Note: the PDK is modified. The flow below ran on IHP SG13G2 with a modified .lib file, in which the cells' delays, pin capacitances and power were randomly rescaled. The results are therefore not those of the original IHP SG13G2. The other PDK files (.lef, .gds, wire RC) are unchanged.

$ cat src/rtl/tdm_demux4.sv
// Four-channel TDM demultiplexer. Locks to a sync marker, tracks slot and bit index,
// and assembles one WIDTH-bit word per channel, MSB first.
module tdm_demux4 #(
    parameter int WIDTH = 8
) (
    input  logic             clk,
    input  logic             rst,
    input  logic             in_valid,
    input  logic             in_sync,
    input  logic             in_bit,
    output logic             s1,
    output logic             s0,
    output logic             locked,
    output logic [WIDTH-1:0] o0,
    output logic [WIDTH-1:0] o1,
    output logic [WIDTH-1:0] o2,
    output logic [WIDTH-1:0] o3,
    output logic [3:0]       o_valid,
    output logic             sync_err
);

    // state  | meaning
    // HUNT   | waiting for the first sync beat, data discarded
    // LOCKED | aligned; slot/bidx track the stream, flywheel across missing syncs
    typedef enum logic {HUNT, LOCKED} state_t;

    localparam int BW = $clog2(WIDTH);
    localparam logic [BW-1:0] LAST = BW'(WIDTH - 1);

    state_t state, state_next;

    logic [1:0]       slot;
    logic [BW-1:0]    bidx;
    logic [WIDTH-2:0] sh     [4];
    logic [WIDTH-1:0] o_word [4];
    logic [WIDTH-1:0] word_in;

    logic take_first;
    logic misalign;
    logic normal;

    always_ff @(posedge clk) begin
        if (rst) begin
            state <= HUNT;
        end else begin
            state <= state_next;
        end
    end

    always_comb begin
        state_next = state;
        case (state)
            HUNT:    if (in_valid && in_sync) state_next = LOCKED;
            LOCKED:  state_next = LOCKED;
            default: state_next = HUNT;
        endcase
    end

    always_comb begin
        locked     = (state == LOCKED);
        take_first = 1'b0;
        misalign   = 1'b0;
        normal     = 1'b0;
        if (in_valid) begin
            case (state)
                HUNT: take_first = in_sync;
                LOCKED: begin
                    if (in_sync && (slot != 2'd0 || bidx != '0)) begin
                        misalign = 1'b1;
                    end else begin
                        normal = 1'b1;
                    end
                end
                default: ;
            endcase
        end
    end

    assign word_in = {sh[slot], in_bit};

    always_ff @(posedge clk) begin
        if (rst) begin
            slot     <= 2'd0;
            bidx     <= '0;
            o_valid  <= 4'd0;
            sync_err <= 1'b0;
            for (int k = 0; k < 4; k++) begin
                sh[k]     <= '0;
                o_word[k] <= '0;
            end
        end else begin
            o_valid  <= 4'd0;
            sync_err <= misalign;
            if (take_first || misalign) begin
                // Partial words are dropped; this beat restarts the frame as ch0, bit 0.
                for (int k = 1; k < 4; k++) begin
                    sh[k] <= '0;
                end
                sh[0] <= (WIDTH-1)'(in_bit);
                slot  <= 2'd1;
                bidx  <= '0;
            end else if (normal) begin
                sh[slot] <= word_in[WIDTH-2:0];
                if (bidx == LAST) begin
                    o_word[slot]  <= word_in;
                    o_valid[slot] <= 1'b1;
                end
                slot <= slot + 2'd1;
                if (slot == 2'd3) begin
                    bidx <= (bidx == LAST) ? '0 : bidx + 1'b1;
                end
            end
        end
    end

    assign s1 = slot[1];
    assign s0 = slot[0];
    assign o0 = o_word[0];
    assign o1 = o_word[1];
    assign o2 = o_word[2];
    assign o3 = o_word[3];

endmodule

$ cat config.mk
export PLATFORM = ihp-sg13g2
export DESIGN_NAME = tdm_demux4
export DESIGN_NICKNAME = d
export VERILOG_FILES = /design/src/rtl/tdm_demux4.sv
export SDC_FILE = /design/constraint.sdc
export NUM_CORES = 1
export LEC_CHECK = 0
export BUFFER_PORTS_ARGS = -buffer_cell sg13g2_buf_2
export CAP_MARGIN = 20
export CORE_MARGIN = 25
export CORE_UTILIZATION = 55
export DETAILED_ROUTE_END_ITERATION = 8
export GPL_TIMING_DRIVEN = 0
export LIB_FILES = /design/modified/sg13g2_stdcell_typ_1p20V_25C.lib
export PLACE_DENSITY = 0.79
export SYNTH_ARGS = -nofsm -noshare
export SYNTH_HDL_FRONTEND = slang
export SYNTH_SLANG_ARGS = --single-unit
$ cat constraint.sdc
create_clock -name clk -period 3.8 [get_ports clk]
set_clock_uncertainty 0.15 [all_clocks]
set_input_delay 0.19 -clock clk [delete_from_list [all_inputs] [get_ports clk]]
set_output_delay 0.19 -clock clk [all_outputs]
set_load 0.01 [all_outputs]
$ cat ihp-sg13g2_excerpts/config.mk
# Excerpt of ihp-sg13g2/config.mk
# A value set with ?= is a default, which the design's own settings replace.
export DONT_USE_CELLS += \
sg13g2_lgcp_1 \
sg13g2_sighold \
sg13g2_slgcp_1 \
sg13g2_dfrbp_2
export IO_PLACER_V ?= Metal2
export IO_PLACER_H ?= Metal3
export MIN_ROUTING_LAYER    ?= Metal2
export MAX_ROUTING_LAYER    ?= Metal5
$ cat ihp-sg13g2_excerpts/tech.lef
# Excerpt of ihp-sg13g2/lef/sg13g2_tech.lef
LAYER Metal1
  TYPE ROUTING ;
  DIRECTION HORIZONTAL ;
  PITCH 0.42 ;
  WIDTH 0.16 ;
END Metal1
LAYER Metal2
  TYPE ROUTING ;
  DIRECTION VERTICAL ;
  PITCH 0.48 ;
  WIDTH 0.20 ;
END Metal2
LAYER Metal3
  TYPE ROUTING ;
  DIRECTION HORIZONTAL ;
  PITCH 0.42 ;
  WIDTH 0.20 ;
END Metal3
LAYER Metal4
  TYPE ROUTING ;
  DIRECTION VERTICAL ;
  PITCH 0.48 ;
  WIDTH 0.20 ;
END Metal4
LAYER Metal5
  TYPE ROUTING ;
  DIRECTION HORIZONTAL ;
  PITCH 0.42 ;
  WIDTH 0.20 ;
END Metal5
# Excerpt of ihp-sg13g2/lef/sg13g2_stdcell.lef
SITE CoreSite
  CLASS CORE ;
  SIZE 0.48 BY 3.78 ;
END CoreSite
$ cat ihp-sg13g2_excerpts/setRC.tcl
# Excerpt of ihp-sg13g2/setRC.tcl
# Resistance in kohm and capacitance in pF, per um of wire. Final timing uses extracted values instead.
set_layer_rc -layer Metal2 -resistance 2.53519E-03 -capacitance 1.69121E-04
set_layer_rc -layer Metal3 -resistance 1.54329E-03 -capacitance 1.82832E-04
set_layer_rc -layer Metal4 -resistance 6.31424E-04 -capacitance 1.66454E-04
set_layer_rc -layer Metal5 -resistance 6.84051E-04 -capacitance 8.57431E-05
set_wire_rc -signal -resistance 2.07259E-03 -capacitance 1.73072E-04
set_wire_rc -clock -resistance 2.48603E-03 -capacitance 1.44812E-04
$ cat ihp-sg13g2_excerpts/modified/cells.lib
/* modified .lib (not the original values) */
/* An excerpt, not the whole library; the values are the modified ones that the flow read. It holds,
   for a selection of cell families, the type with the most instances after synthesis. Some cells of
   the worst setup path after layout are included. Some of that path's arcs have their delay table,
   with only the index points near the path's slews and loads. Where several tables fit an arc's
   edges, the slowest sets its delay; tables that set no delay on this path are left out. Further
   tables are examples, with their first few index points only. Everything else is left out. */
/* /design/modified/sg13g2_stdcell_typ_1p20V_25C.lib (modified) */
library (sg13g2_stdcell_typ_1p20V_25C) {
  delay_model : table_lookup;
  capacitive_load_unit (1,pf);
  leakage_power_unit : "1pW";
  time_unit : "1ns";
  voltage_unit : "1V";
  nom_voltage : 1.2;
  power_lut_template (POWER_7x7ds1) {
    variable_1 : input_transition_time;
    variable_2 : total_output_net_capacitance;
  }
  lu_table_template (TIMING_DELAY_7x7ds1) {
    variable_1 : input_net_transition;
    variable_2 : total_output_net_capacitance;
  }
  power_lut_template (passive_POWER_7x1ds1) {
    variable_1 : input_transition_time;
  }
  cell (sg13g2_a21o_1) {
    area : 12.7008;
    cell_leakage_power : 213.7;
    pin (X) {
      direction : "output";
      function : "((A1*A2)+B1)";
      max_capacitance : 0.3;
      timing () {
        related_pin : "B1";
        timing_sense : positive_unate;
        timing_type : combinational;
        when : "(A1 * !A2)";
        cell_rise (TIMING_DELAY_7x7ds1) {
          index_1 ("0.0186, 0.0966");
          index_2 ("0.001, 0.0234, 0.039");
          values ( \
            "0.0534228, 0.120374, 0.164079", \
            "0.0878181, 0.156345, 0.200186" \
          );
        }
      }
    }
    pin (A1) {
      direction : "input";
      capacitance : 0.00233712;
    }
    pin (A2) {
      direction : "input";
      capacitance : 0.00241431;
    }
    pin (B1) {
      direction : "input";
      capacitance : 0.0022632;
    }
  }
  cell (sg13g2_and2_1) {
    area : 9.072;
    cell_leakage_power : 159.628;
    pin (X) {
      direction : "output";
      function : "(A*B)";
      max_capacitance : 0.3;
      timing () {
        related_pin : "B";
        timing_sense : positive_unate;
        timing_type : combinational;
        cell_rise (TIMING_DELAY_7x7ds1) {
          index_1 ("0.6408, 1.263");
          index_2 ("0.001, 0.0234, 0.039");
          values ( \
            "0.216333, 0.306344, 0.35425", \
            "0.276946, 0.381501, 0.431288" \
          );
        }
      }
    }
    pin (A) {
      direction : "input";
      capacitance : 0.00241543;
    }
    pin (B) {
      direction : "input";
      capacitance : 0.00240931;
    }
  }
  cell (sg13g2_buf_1) {
    area : 7.2576;
    cell_leakage_power : 82.7377;
    pin (X) {
      direction : "output";
      function : "A";
      max_capacitance : 0.3;
      timing () {
        related_pin : "A";
        timing_sense : positive_unate;
        timing_type : combinational;
        cell_rise (TIMING_DELAY_7x7ds1) {
          index_1 ("0.0966, 0.174, 0.3294");
          index_2 ("0.0234, 0.039, 0.0648");
          values ( \
            "0.185043, 0.239165, 0.328216", \
            "0.211766, 0.265785, 0.354986", \
            "0.251353, 0.305271, 0.394068" \
          );
        }
      }
    }
    pin (A) {
      direction : "input";
      capacitance : 0.002535;
    }
  }
  cell (sg13g2_dfrbpq_1) {
    area : 48.9888;
    cell_leakage_power : 393.097;
    pin (Q) {
      direction : "output";
      function : "IQ";
      max_capacitance : 0.3;
      timing () {
        related_pin : "CLK";
        timing_sense : non_unate;
        timing_type : rising_edge;
        cell_rise (TIMING_DELAY_7x7ds1) {
          index_1 ("0.0186, 0.0966");
          index_2 ("0.001, 0.0234");
          values ( \
            "0.281362, 0.398801", \
            "0.348989, 0.467464" \
          );
        }
      }
    }
    pin (CLK) {
      direction : "input";
      capacitance : 0.00235423;
      internal_power () {
        rise_power (passive_POWER_7x1ds1) {
          index_1 ("0.0186, 0.0966");
          values ( \
            "0.0100526, 0.00970106" \
          );
        }
      }
    }
    pin (D) {
      direction : "input";
      capacitance : 0.00120668;
    }
    pin (RESET_B) {
      direction : "input";
      capacitance : 0.00432366;
    }
    ff (IQ,IQN) {
      clear : "RESET_B'";
      clocked_on : "CLK";
      next_state : "D";
    }
  }
  cell (sg13g2_inv_1) {
    area : 5.4432;
    cell_leakage_power : 51.0326;
    pin (Y) {
      direction : "output";
      function : "!(A)";
      max_capacitance : 0.3;
      timing () {
        related_pin : "A";
        timing_sense : negative_unate;
        timing_type : combinational;
        cell_rise (TIMING_DELAY_7x7ds1) {
          index_1 ("0.0186, 0.0966, 0.174");
          index_2 ("0.001, 0.0234, 0.039");
          values ( \
            "0.0215929, 0.0891417, 0.134544", \
            "0.0418251, 0.133748, 0.180959", \
            "0.0519323, 0.169082, 0.221799" \
          );
        }
      }
    }
    pin (A) {
      direction : "input";
      capacitance : 0.00260938;
    }
  }
  cell (sg13g2_mux2_1) {
    area : 18.144;
    cell_leakage_power : 310.387;
    pin (X) {
      direction : "output";
      function : "(!S*A0)+(S*A1)";
      max_capacitance : 0.3;
      timing () {
        related_pin : "A0";
        timing_sense : positive_unate;
        timing_type : combinational;
        cell_rise (TIMING_DELAY_7x7ds1) {
          index_1 ("0.0186, 0.0966");
          index_2 ("0.001, 0.0234");
          values ( \
            "0.0909821, 0.172309", \
            "0.13188, 0.213591" \
          );
        }
      }
    }
    pin (A0) {
      direction : "input";
      capacitance : 0.00225225;
    }
    pin (A1) {
      direction : "input";
      capacitance : 0.00233653;
    }
    pin (S) {
      direction : "input";
      capacitance : 0.00409075;
    }
  }
  cell (sg13g2_nand2_1) {
    area : 7.2576;
    cell_leakage_power : 58.4968;
    pin (Y) {
      direction : "output";
      function : "!(A*B)";
      max_capacitance : 0.3;
      internal_power () {
        related_pin : "B";
        rise_power (POWER_7x7ds1) {
          index_1 ("0.0186, 0.0966");
          index_2 ("0.001, 0.0234");
          values ( \
            "0.000997438, 0.00107288", \
            "0.000919433, 0.00100327" \
          );
        }
      }
    }
    pin (A) {
      direction : "input";
      capacitance : 0.00294365;
    }
    pin (B) {
      direction : "input";
      capacitance : 0.00303768;
    }
  }
  cell (sg13g2_nand3b_1) {
    area : 12.7008;
    pin (Y) {
      direction : "output";
      function : "!(!A_N*B*C)";
      max_capacitance : 0.3;
      timing () {
        related_pin : "C";
        timing_sense : negative_unate;
        timing_type : combinational;
        cell_fall (TIMING_DELAY_7x7ds1) {
          index_1 ("0.0966, 0.174, 0.3294");
          index_2 ("0.0234, 0.039");
          values ( \
            "0.220142, 0.311046", \
            "0.245437, 0.337524", \
            "0.288939, 0.386254" \
          );
        }
      }
    }
    pin (A_N) {
      direction : "input";
      capacitance : 0.00226701;
    }
    pin (B) {
      direction : "input";
      capacitance : 0.00303255;
    }
    pin (C) {
      direction : "input";
      capacitance : 0.00304964;
    }
  }
  cell (sg13g2_nor2_1) {
    area : 7.2576;
    cell_leakage_power : 74.6312;
    pin (Y) {
      direction : "output";
      function : "!(A+B)";
      max_capacitance : 0.3;
    }
    pin (A) {
      direction : "input";
      capacitance : 0.00276702;
    }
    pin (B) {
      direction : "input";
      capacitance : 0.00265634;
    }
  }
  cell (sg13g2_nor3_1) {
    area : 9.072;
    pin (Y) {
      direction : "output";
      function : "!(A+B+C)";
      max_capacitance : 0.3;
      timing () {
        related_pin : "B";
        timing_sense : negative_unate;
        timing_type : combinational;
        cell_rise (TIMING_DELAY_7x7ds1) {
          index_1 ("0.0966, 0.174");
          index_2 ("0.001, 0.0234, 0.039");
          values ( \
            "0.130252, 0.403507, 0.588635", \
            "0.151771, 0.43893, 0.624167" \
          );
        }
      }
    }
    pin (A) {
      direction : "input";
      capacitance : 0.00273999;
    }
    pin (B) {
      direction : "input";
      capacitance : 0.00275026;
    }
    pin (C) {
      direction : "input";
      capacitance : 0.00263787;
    }
  }
  cell (sg13g2_o21ai_1) {
    area : 9.072;
    cell_leakage_power : 184.894;
    pin (Y) {
      direction : "output";
      function : "!((A1+A2)*B1)";
      max_capacitance : 0.3;
      timing () {
        related_pin : "A1";
        timing_sense : negative_unate;
        timing_type : combinational;
        cell_rise (TIMING_DELAY_7x7ds1) {
          index_1 ("0.0186, 0.0966, 0.174");
          index_2 ("0.001, 0.0234, 0.039");
          values ( \
            "0.0942465, 0.315314, 0.466687", \
            "0.134441, 0.361005, 0.512778", \
            "0.160576, 0.400109, 0.552437" \
          );
        }
      }
      internal_power () {
        related_pin : "B1";
        rise_power (POWER_7x7ds1) {
          index_1 ("0.0186, 0.0966");
          index_2 ("0.001, 0.0234");
          values ( \
            "0.0012946, 0.00168719", \
            "0.00117737, 0.00150676" \
          );
        }
      }
    }
    pin (A1) {
      direction : "input";
      capacitance : 0.00262981;
    }
    pin (A2) {
      direction : "input";
      capacitance : 0.00260567;
    }
    pin (B1) {
      direction : "input";
      capacitance : 0.00250351;
    }
  }
  cell (sg13g2_or3_1) {
    area : 12.7008;
    cell_leakage_power : 121.923;
    pin (X) {
      direction : "output";
      function : "(A+B+C)";
      max_capacitance : 0.3;
      timing () {
        related_pin : "A";
        timing_sense : positive_unate;
        timing_type : combinational;
        cell_rise (TIMING_DELAY_7x7ds1) {
          index_1 ("0.0186, 0.0966, 0.174");
          index_2 ("0.001, 0.0234");
          values ( \
            "0.0968346, 0.198296", \
            "0.158163, 0.260215", \
            "0.199858, 0.303549" \
          );
        }
      }
    }
    pin (A) {
      direction : "input";
      capacitance : 0.00194567;
    }
    pin (B) {
      direction : "input";
      capacitance : 0.00189572;
    }
    pin (C) {
      direction : "input";
      capacitance : 0.00180231;
    }
  }
  cell (sg13g2_tiehi) {
    area : 7.2576;
    cell_leakage_power : 42.3883;
    pin (L_HI) {
      direction : "output";
      function : "1";
    }
  }
  cell (sg13g2_xnor2_1) {
    area : 14.5152;
    cell_leakage_power : 186.976;
    pin (Y) {
      direction : "output";
      function : "!(A^B)";
      max_capacitance : 0.3;
      timing () {
        related_pin : "A";
        timing_sense : non_unate;
        timing_type : combinational;
        cell_rise (TIMING_DELAY_7x7ds1) {
          index_1 ("0.0186, 0.0966, 0.174");
          index_2 ("0.001, 0.0234");
          values ( \
            "0.0636434, 0.218106", \
            "0.0958672, 0.255742", \
            "0.115885, 0.288249" \
          );
        }
      }
    }
    pin (A) {
      direction : "input";
      capacitance : 0.00624019;
    }
    pin (B) {
      direction : "input";
      capacitance : 0.00564802;
    }
  }
}
# results with the modified .lib
# Word level (Yosys, flattened, before mapping)
# Memories as Yosys holds them, arrays and structs flattened.
# Index checks and enable logic that the tools add are counted.
# totals
register_bits	11
mem_bits_rw	60
wordCells	73
memories	2
# mem_list
name	depth	width	read_ports	rd_ports_with_merged_regs	write_ports	line	source
o_word	4	8	4	0	4	35	logic [WIDTH-1:0] o_word [4];
sh	4	7	1	0	4	34	logic [WIDTH-2:0] sh [4];
# op_classes
addsub	2
magnitude_cmp	2
n_eq_ne	2
mux	39
n_bitwise	7
n_reduce_logical	13
# op_table
op	count
$mux 7	5
$mux 1	28
$mux 8	1
$reduce_or 8->1	1
$reduce_or 7->1	1
$mux 2	2
$or 1x1->1	4
$reduce_bool 2->1	2
$reduce_or 4->1	1
$add 3x1->3 const B	1
$eq 3x3->1 const B	1
$logic_and 1x1->1	3
$lt 2x3->1 const B	1
$mux 3	1
$not 1->1	3
$reduce_bool 3->1	1
$add 2x1->2 const B	1
$demux 1 s2	1
$eq 2x2->1 const B	1
$ge 2x1->1 const B	1
$logic_or 1x1->1	2
$pmux 1 s2	1
$reduce_and 2->1	1
$reduce_or 2->1	1

# Depth between registers and ports, before layout
# logic_depth
ltp_word	12
ltp_mapped	7
ltp_nobuf	4

# Worst setup path after synthesis
# No wires, ideal clock.
# synth_timing
path_kind	register to register
from	reg state (netlist: locked)
to	mem sh[1][0] in the netlist's numbering
setup_ps	247
t_arrival_ps	1398
required_time_ps	3403
setup_slack_ps	2005
stages_incl_launch_ff	6
path_buffers	1
period_less_slack_ps	1795
cell_sequence	dfrbpq_1 > nand3b_1 > buf_4 > nor3_1 > nand2_1 > o21ai_1
# synth_lines
item	line	source
from (decl)	30	state_t state, state_next;
from (signal assigned)	46	state <= state_next;
to (decl)	34	

# The excerpt's cells in the synthesized netlist
# synth_cells_by_type
lib_cell	count	area_um2
dfrbpq_1	71	3478.2
nand2_1	44	319.3
o21ai_1	38	344.7
and2_1	22	199.6
inv_1	18	98.0
mux2_1	14	254.0
a21o_1	13	165.1
nor2_1	11	79.8
nor3_1	6	54.4
buf_1	6	43.5
xnor2_1	4	58.1
nand3b_1	3	38.1
or3_1	3	38.1
tiehi	1	7.3
types not in the excerpt (17)	61	887.2
total	315	6065.5

# Cell delays on the worst setup path of the routed design
# Extracted parasitics: loads include the wires, and delays are computed at the effective capacitance, not at the whole load.
# layout_launch
path_kind	register to register
launch_clk_at_ns	0.4336
# layout_arcs
lib_cell	pins	edge_in_out	wire_delay_in_ns	in_slew_ns	fanout	output_load_pF	cell_delay_ns
dfrbpq_1	CLK -> Q	rise -> rise	0.0000	0.0449	4	0.0175	0.3909
buf_1	A -> X	rise -> rise	0.0002	0.1422	8	0.0330	0.2339
nand3b_1	C -> Y	rise -> fall	0.0001	0.1744	5	0.0333	0.3038
buf_4	A -> X	fall -> fall	0.0002	0.2863	3	0.0135	0.1977
buf_1	A -> X	fall -> fall	0.0001	0.0456	8	0.0328	0.1745
nor3_1	B -> Y	fall -> rise	0.0001	0.1330	6	0.0378	0.5902
and2_1	B -> X	rise -> rise	0.0008	0.6632	1	0.0054	0.2362
a21o_1	B1 -> X	rise -> rise	0.0001	0.0560	1	0.0028	0.0753
# layout_capture
t_arrival_ns	2.6376
required_time_ns	3.8760
setup_slack_ns	1.2385

# results with the modified .lib
==> flow_metrics.tcl <==
set metrics [dict create \
    status "complete, but fails checks" \
    violations "fanout limit" \
    cp-startpoint "locked$_SDFF_PP0_" \
    clk_latency_ns 0.43 \
    fmax_ghz 0.390 \
    area_delta_synth_final_pct 25.4 \
    power_mw 1.34 \
    grt_use_metal4 0.00229 \
    dpl.cell_count 442 \
    holdPathEnd "sh[3][0]$_SDFFCE_PN0P_" \
    ys_ff_latch 71 \
    yosysSeqAreaShare 0.573 \
    fillers 483 \
    grt_use_metal2 0.176 \
    cts.reportedPaths.clkPinSlew_ns 0.04 \
    ff_latch_area_um2 3480 \
    whs_path_depth 1 \
    synthTopCellsByArea "dfrbpq_1 (57%), o21ai_1 (5.7%), nand2_1 (5.3%)" \
    synth_comb_area_leader "simple AND/OR/NAND/NOR gates" \
    cts_setup_buffers 0 \
    grt.total_usage 0.0695 \
    startpoint_type "flip-flop" \
    leakage_nw 184 \
    drtIter0Drc 197 \
    cp_data_arrival_time_ns 2.64 \
    hp-start "sh[3][0]$_SDFFCE_PN0P_" \
    well_tap_count 0 \
    grt_max_degree 17 \
    fin_crit_ns 2.56 \
    tritoncts "done" \
    gr-total-overflow 0 \
    drtAntennaViolNets 0 \
    maxCapViolCount 0 \
    htree_levels 4 \
    tightestPinTransition_ns 0.663 \
    viasPerCell 5.55 \
    metal3_usage 0.108 \
    dieArea_um2 24000 \
    die_y_um 155 \
    fin_cells 473 \
    synthMuxAreaShare 0.0859 \
    slew_violations 0 \
    drive_gt1_frac 0.159 \
    rsz0062_at_grt "false" \
    core_um2 10600 \
    synth_area_um2 6070 \
    wl_per_cell_um 25.0 \
    drv_fanout 1 \
    finalSetupViolCount 0 \
    synth_simple_gate_area_frac 0.182 \
    dpl.hpwl_mm 8.77 \
    synth_ff_type "dfrbpq_1" \
    path_max_fanout 8 \
    reg2reg_depth 7 \
    final.setup.tns_ns 0 \
    ir_drop_uv 1660 \
    r2r-start "locked$_SDFF_PP0_" \
    start_util 0.571 \
    grt_pass1_wl_mm 18.6 \
    synth_most_common_cell "dfrbpq_1" \
    path_class "reg2reg" \
    yosysWarnings 1 \
    vias 2625 \
    dr.pass1.iters 4 \
    synthCells 315 \
    rrSetupSlack_ns 1.24 \
    grt_pass1_vias 2757 \
    synth_compound_area_frac 0.106 \
    hold_viol_final 0 \
    synthXorXnorAreaFrac 0.00957 \
    power.density_nw_per_um2 176 \
    whs_ns 0.339 \
    ctsLongestPathBuffers 2 \
    max_slew_margin 0.736 \
    rows 27 \
    ys_types 31 \
    antennaDiodeCount 0 \
    multi_input_area_um2 2330 \
    cts.sinks 71 \
    cp-end-kind "flip-flop" \
    cts_root_buf "buf_4" \
    drc 0 \
    drt_wl_total_mm 11.8 \
    busiest_layer "Metal2" \
    die_w_um 155 \
    synthTopCellsByCount "dfrbpq_1 (71), nand2_1 (44), o21ai_1 (38)" \
    r2r_end "sh[3][5]$_SDFFCE_PN0P_" \
    antenna_found_initial 0 \
    syn_avg_cell_area_um2 19.3 \
    min_period_over_period 0.674 \
    yosysTopAreaCellShare 0.573 \
    port_buffers 44 \
    finish.net_count 471 \
    cts_buffers 17 \
    synth_area_leader_cell "dfrbpq_1" \
    ios 45 \
    gp_congestion 0.518 \
    hp-class "reg2reg" \
    required_ns 3.88 \
]
==> routing by layer <==
| layer | up-vias | routed length [um] |
|---|---|---|
| Metal2 | 1164 | 5870 |
| Metal5 | - | 19 |
| Metal1 | 1380 | - |
| Metal3 | 77 | 5290 |
| Metal4 | 4 | 652 |
==> cells by family after synthesis <==
kind of cell | after synthesis
AND/OR/NAND/NOR | 123
flip-flops | 71
AO/OA/AOI/OAI | 63
buffers and inverters | 32
multiplexers | 21
XOR/XNOR | 4
other | 1
==> flip-flops by register name (all words and copies together) (netlist names) <==
signal    cells
o_word       32
sh           28
o_valid       4
bidx          3
slot          2
locked        1
sync_err      1
==> metrics by stage <==
stage               cell area (um^2)  setup WS (ns)   util
floorplan                       6570           2.01      -
global placement                6970           1.54  0.656
detailed placement              7070           1.31  0.665
CTS                             7610           1.25  0.715
global route                    7610           1.02  0.715
finish                          7610           1.24  0.715
==> cell usage in the layout, fill, tap and decap left out, types with 6 or more instances in the layout <==
cell type,n
nand2_1,44
mux2_1,14
mux4_1,7
a21o_1,13
and2_1,22
nor3_1,6
nor2b_1,8
buf_2,47
nor2_1,11
tiehi,71
buf_1,28
dfrbpq_1,71
nand3_1,9
buf_8,17
a21oi_1,6
o21ai_1,38
inv_1,18
==> worst max path at each step <==
stage	endpoint	cells after the start
floorplan	sh[1][0]$_SDFFCE_PN0P_	5
global placement	sh[3][1]$_SDFFCE_PN0P_	5
detailed placement	sh[3][5]$_SDFFCE_PN0P_	7
CTS	sh[2][1]$_SDFFCE_PN0P_	7
global route	sh[2][3]$_SDFFCE_PN0P_	7
finish	sh[3][5]$_SDFFCE_PN0P_	7
==> layout make-up <==
class                   instances  share of cell area
multi-input cells             211               0.306
flip-flops and latches         71               0.457
inverters                      18              0.0129
repair buffers                 62              0.0756
plain buffers                  14              0.0200
clock buffers                  26              0.0601
tie cells                      71              0.0677
==> power by group <==
| group | internal [mW] | switching [mW] |
|---|---|---|
| registers | 0.919 | 0.000906 |
| logic | 0.0135 | 0.0358 |
| clock network | 0.177 | 0.194 |
| total | 1.11 | 0.231 |
==> worst max-delay path: stages (launching register included) <==
cell and delay (ns):
dfrbpq_1 0.39, buf_1 0.23, nand3b_1 0.30, buf_4 0.20, buf_1 0.17, nor3_1 0.59
and2_1 0.24, a21o_1 0.08
==> timing repair <==
action,in CTS,in global routing
gates resized for setup,0,0
hold buffers,5,0
endpoints found under the hold margin,10,0
Power figures use the tool's default switching activity.
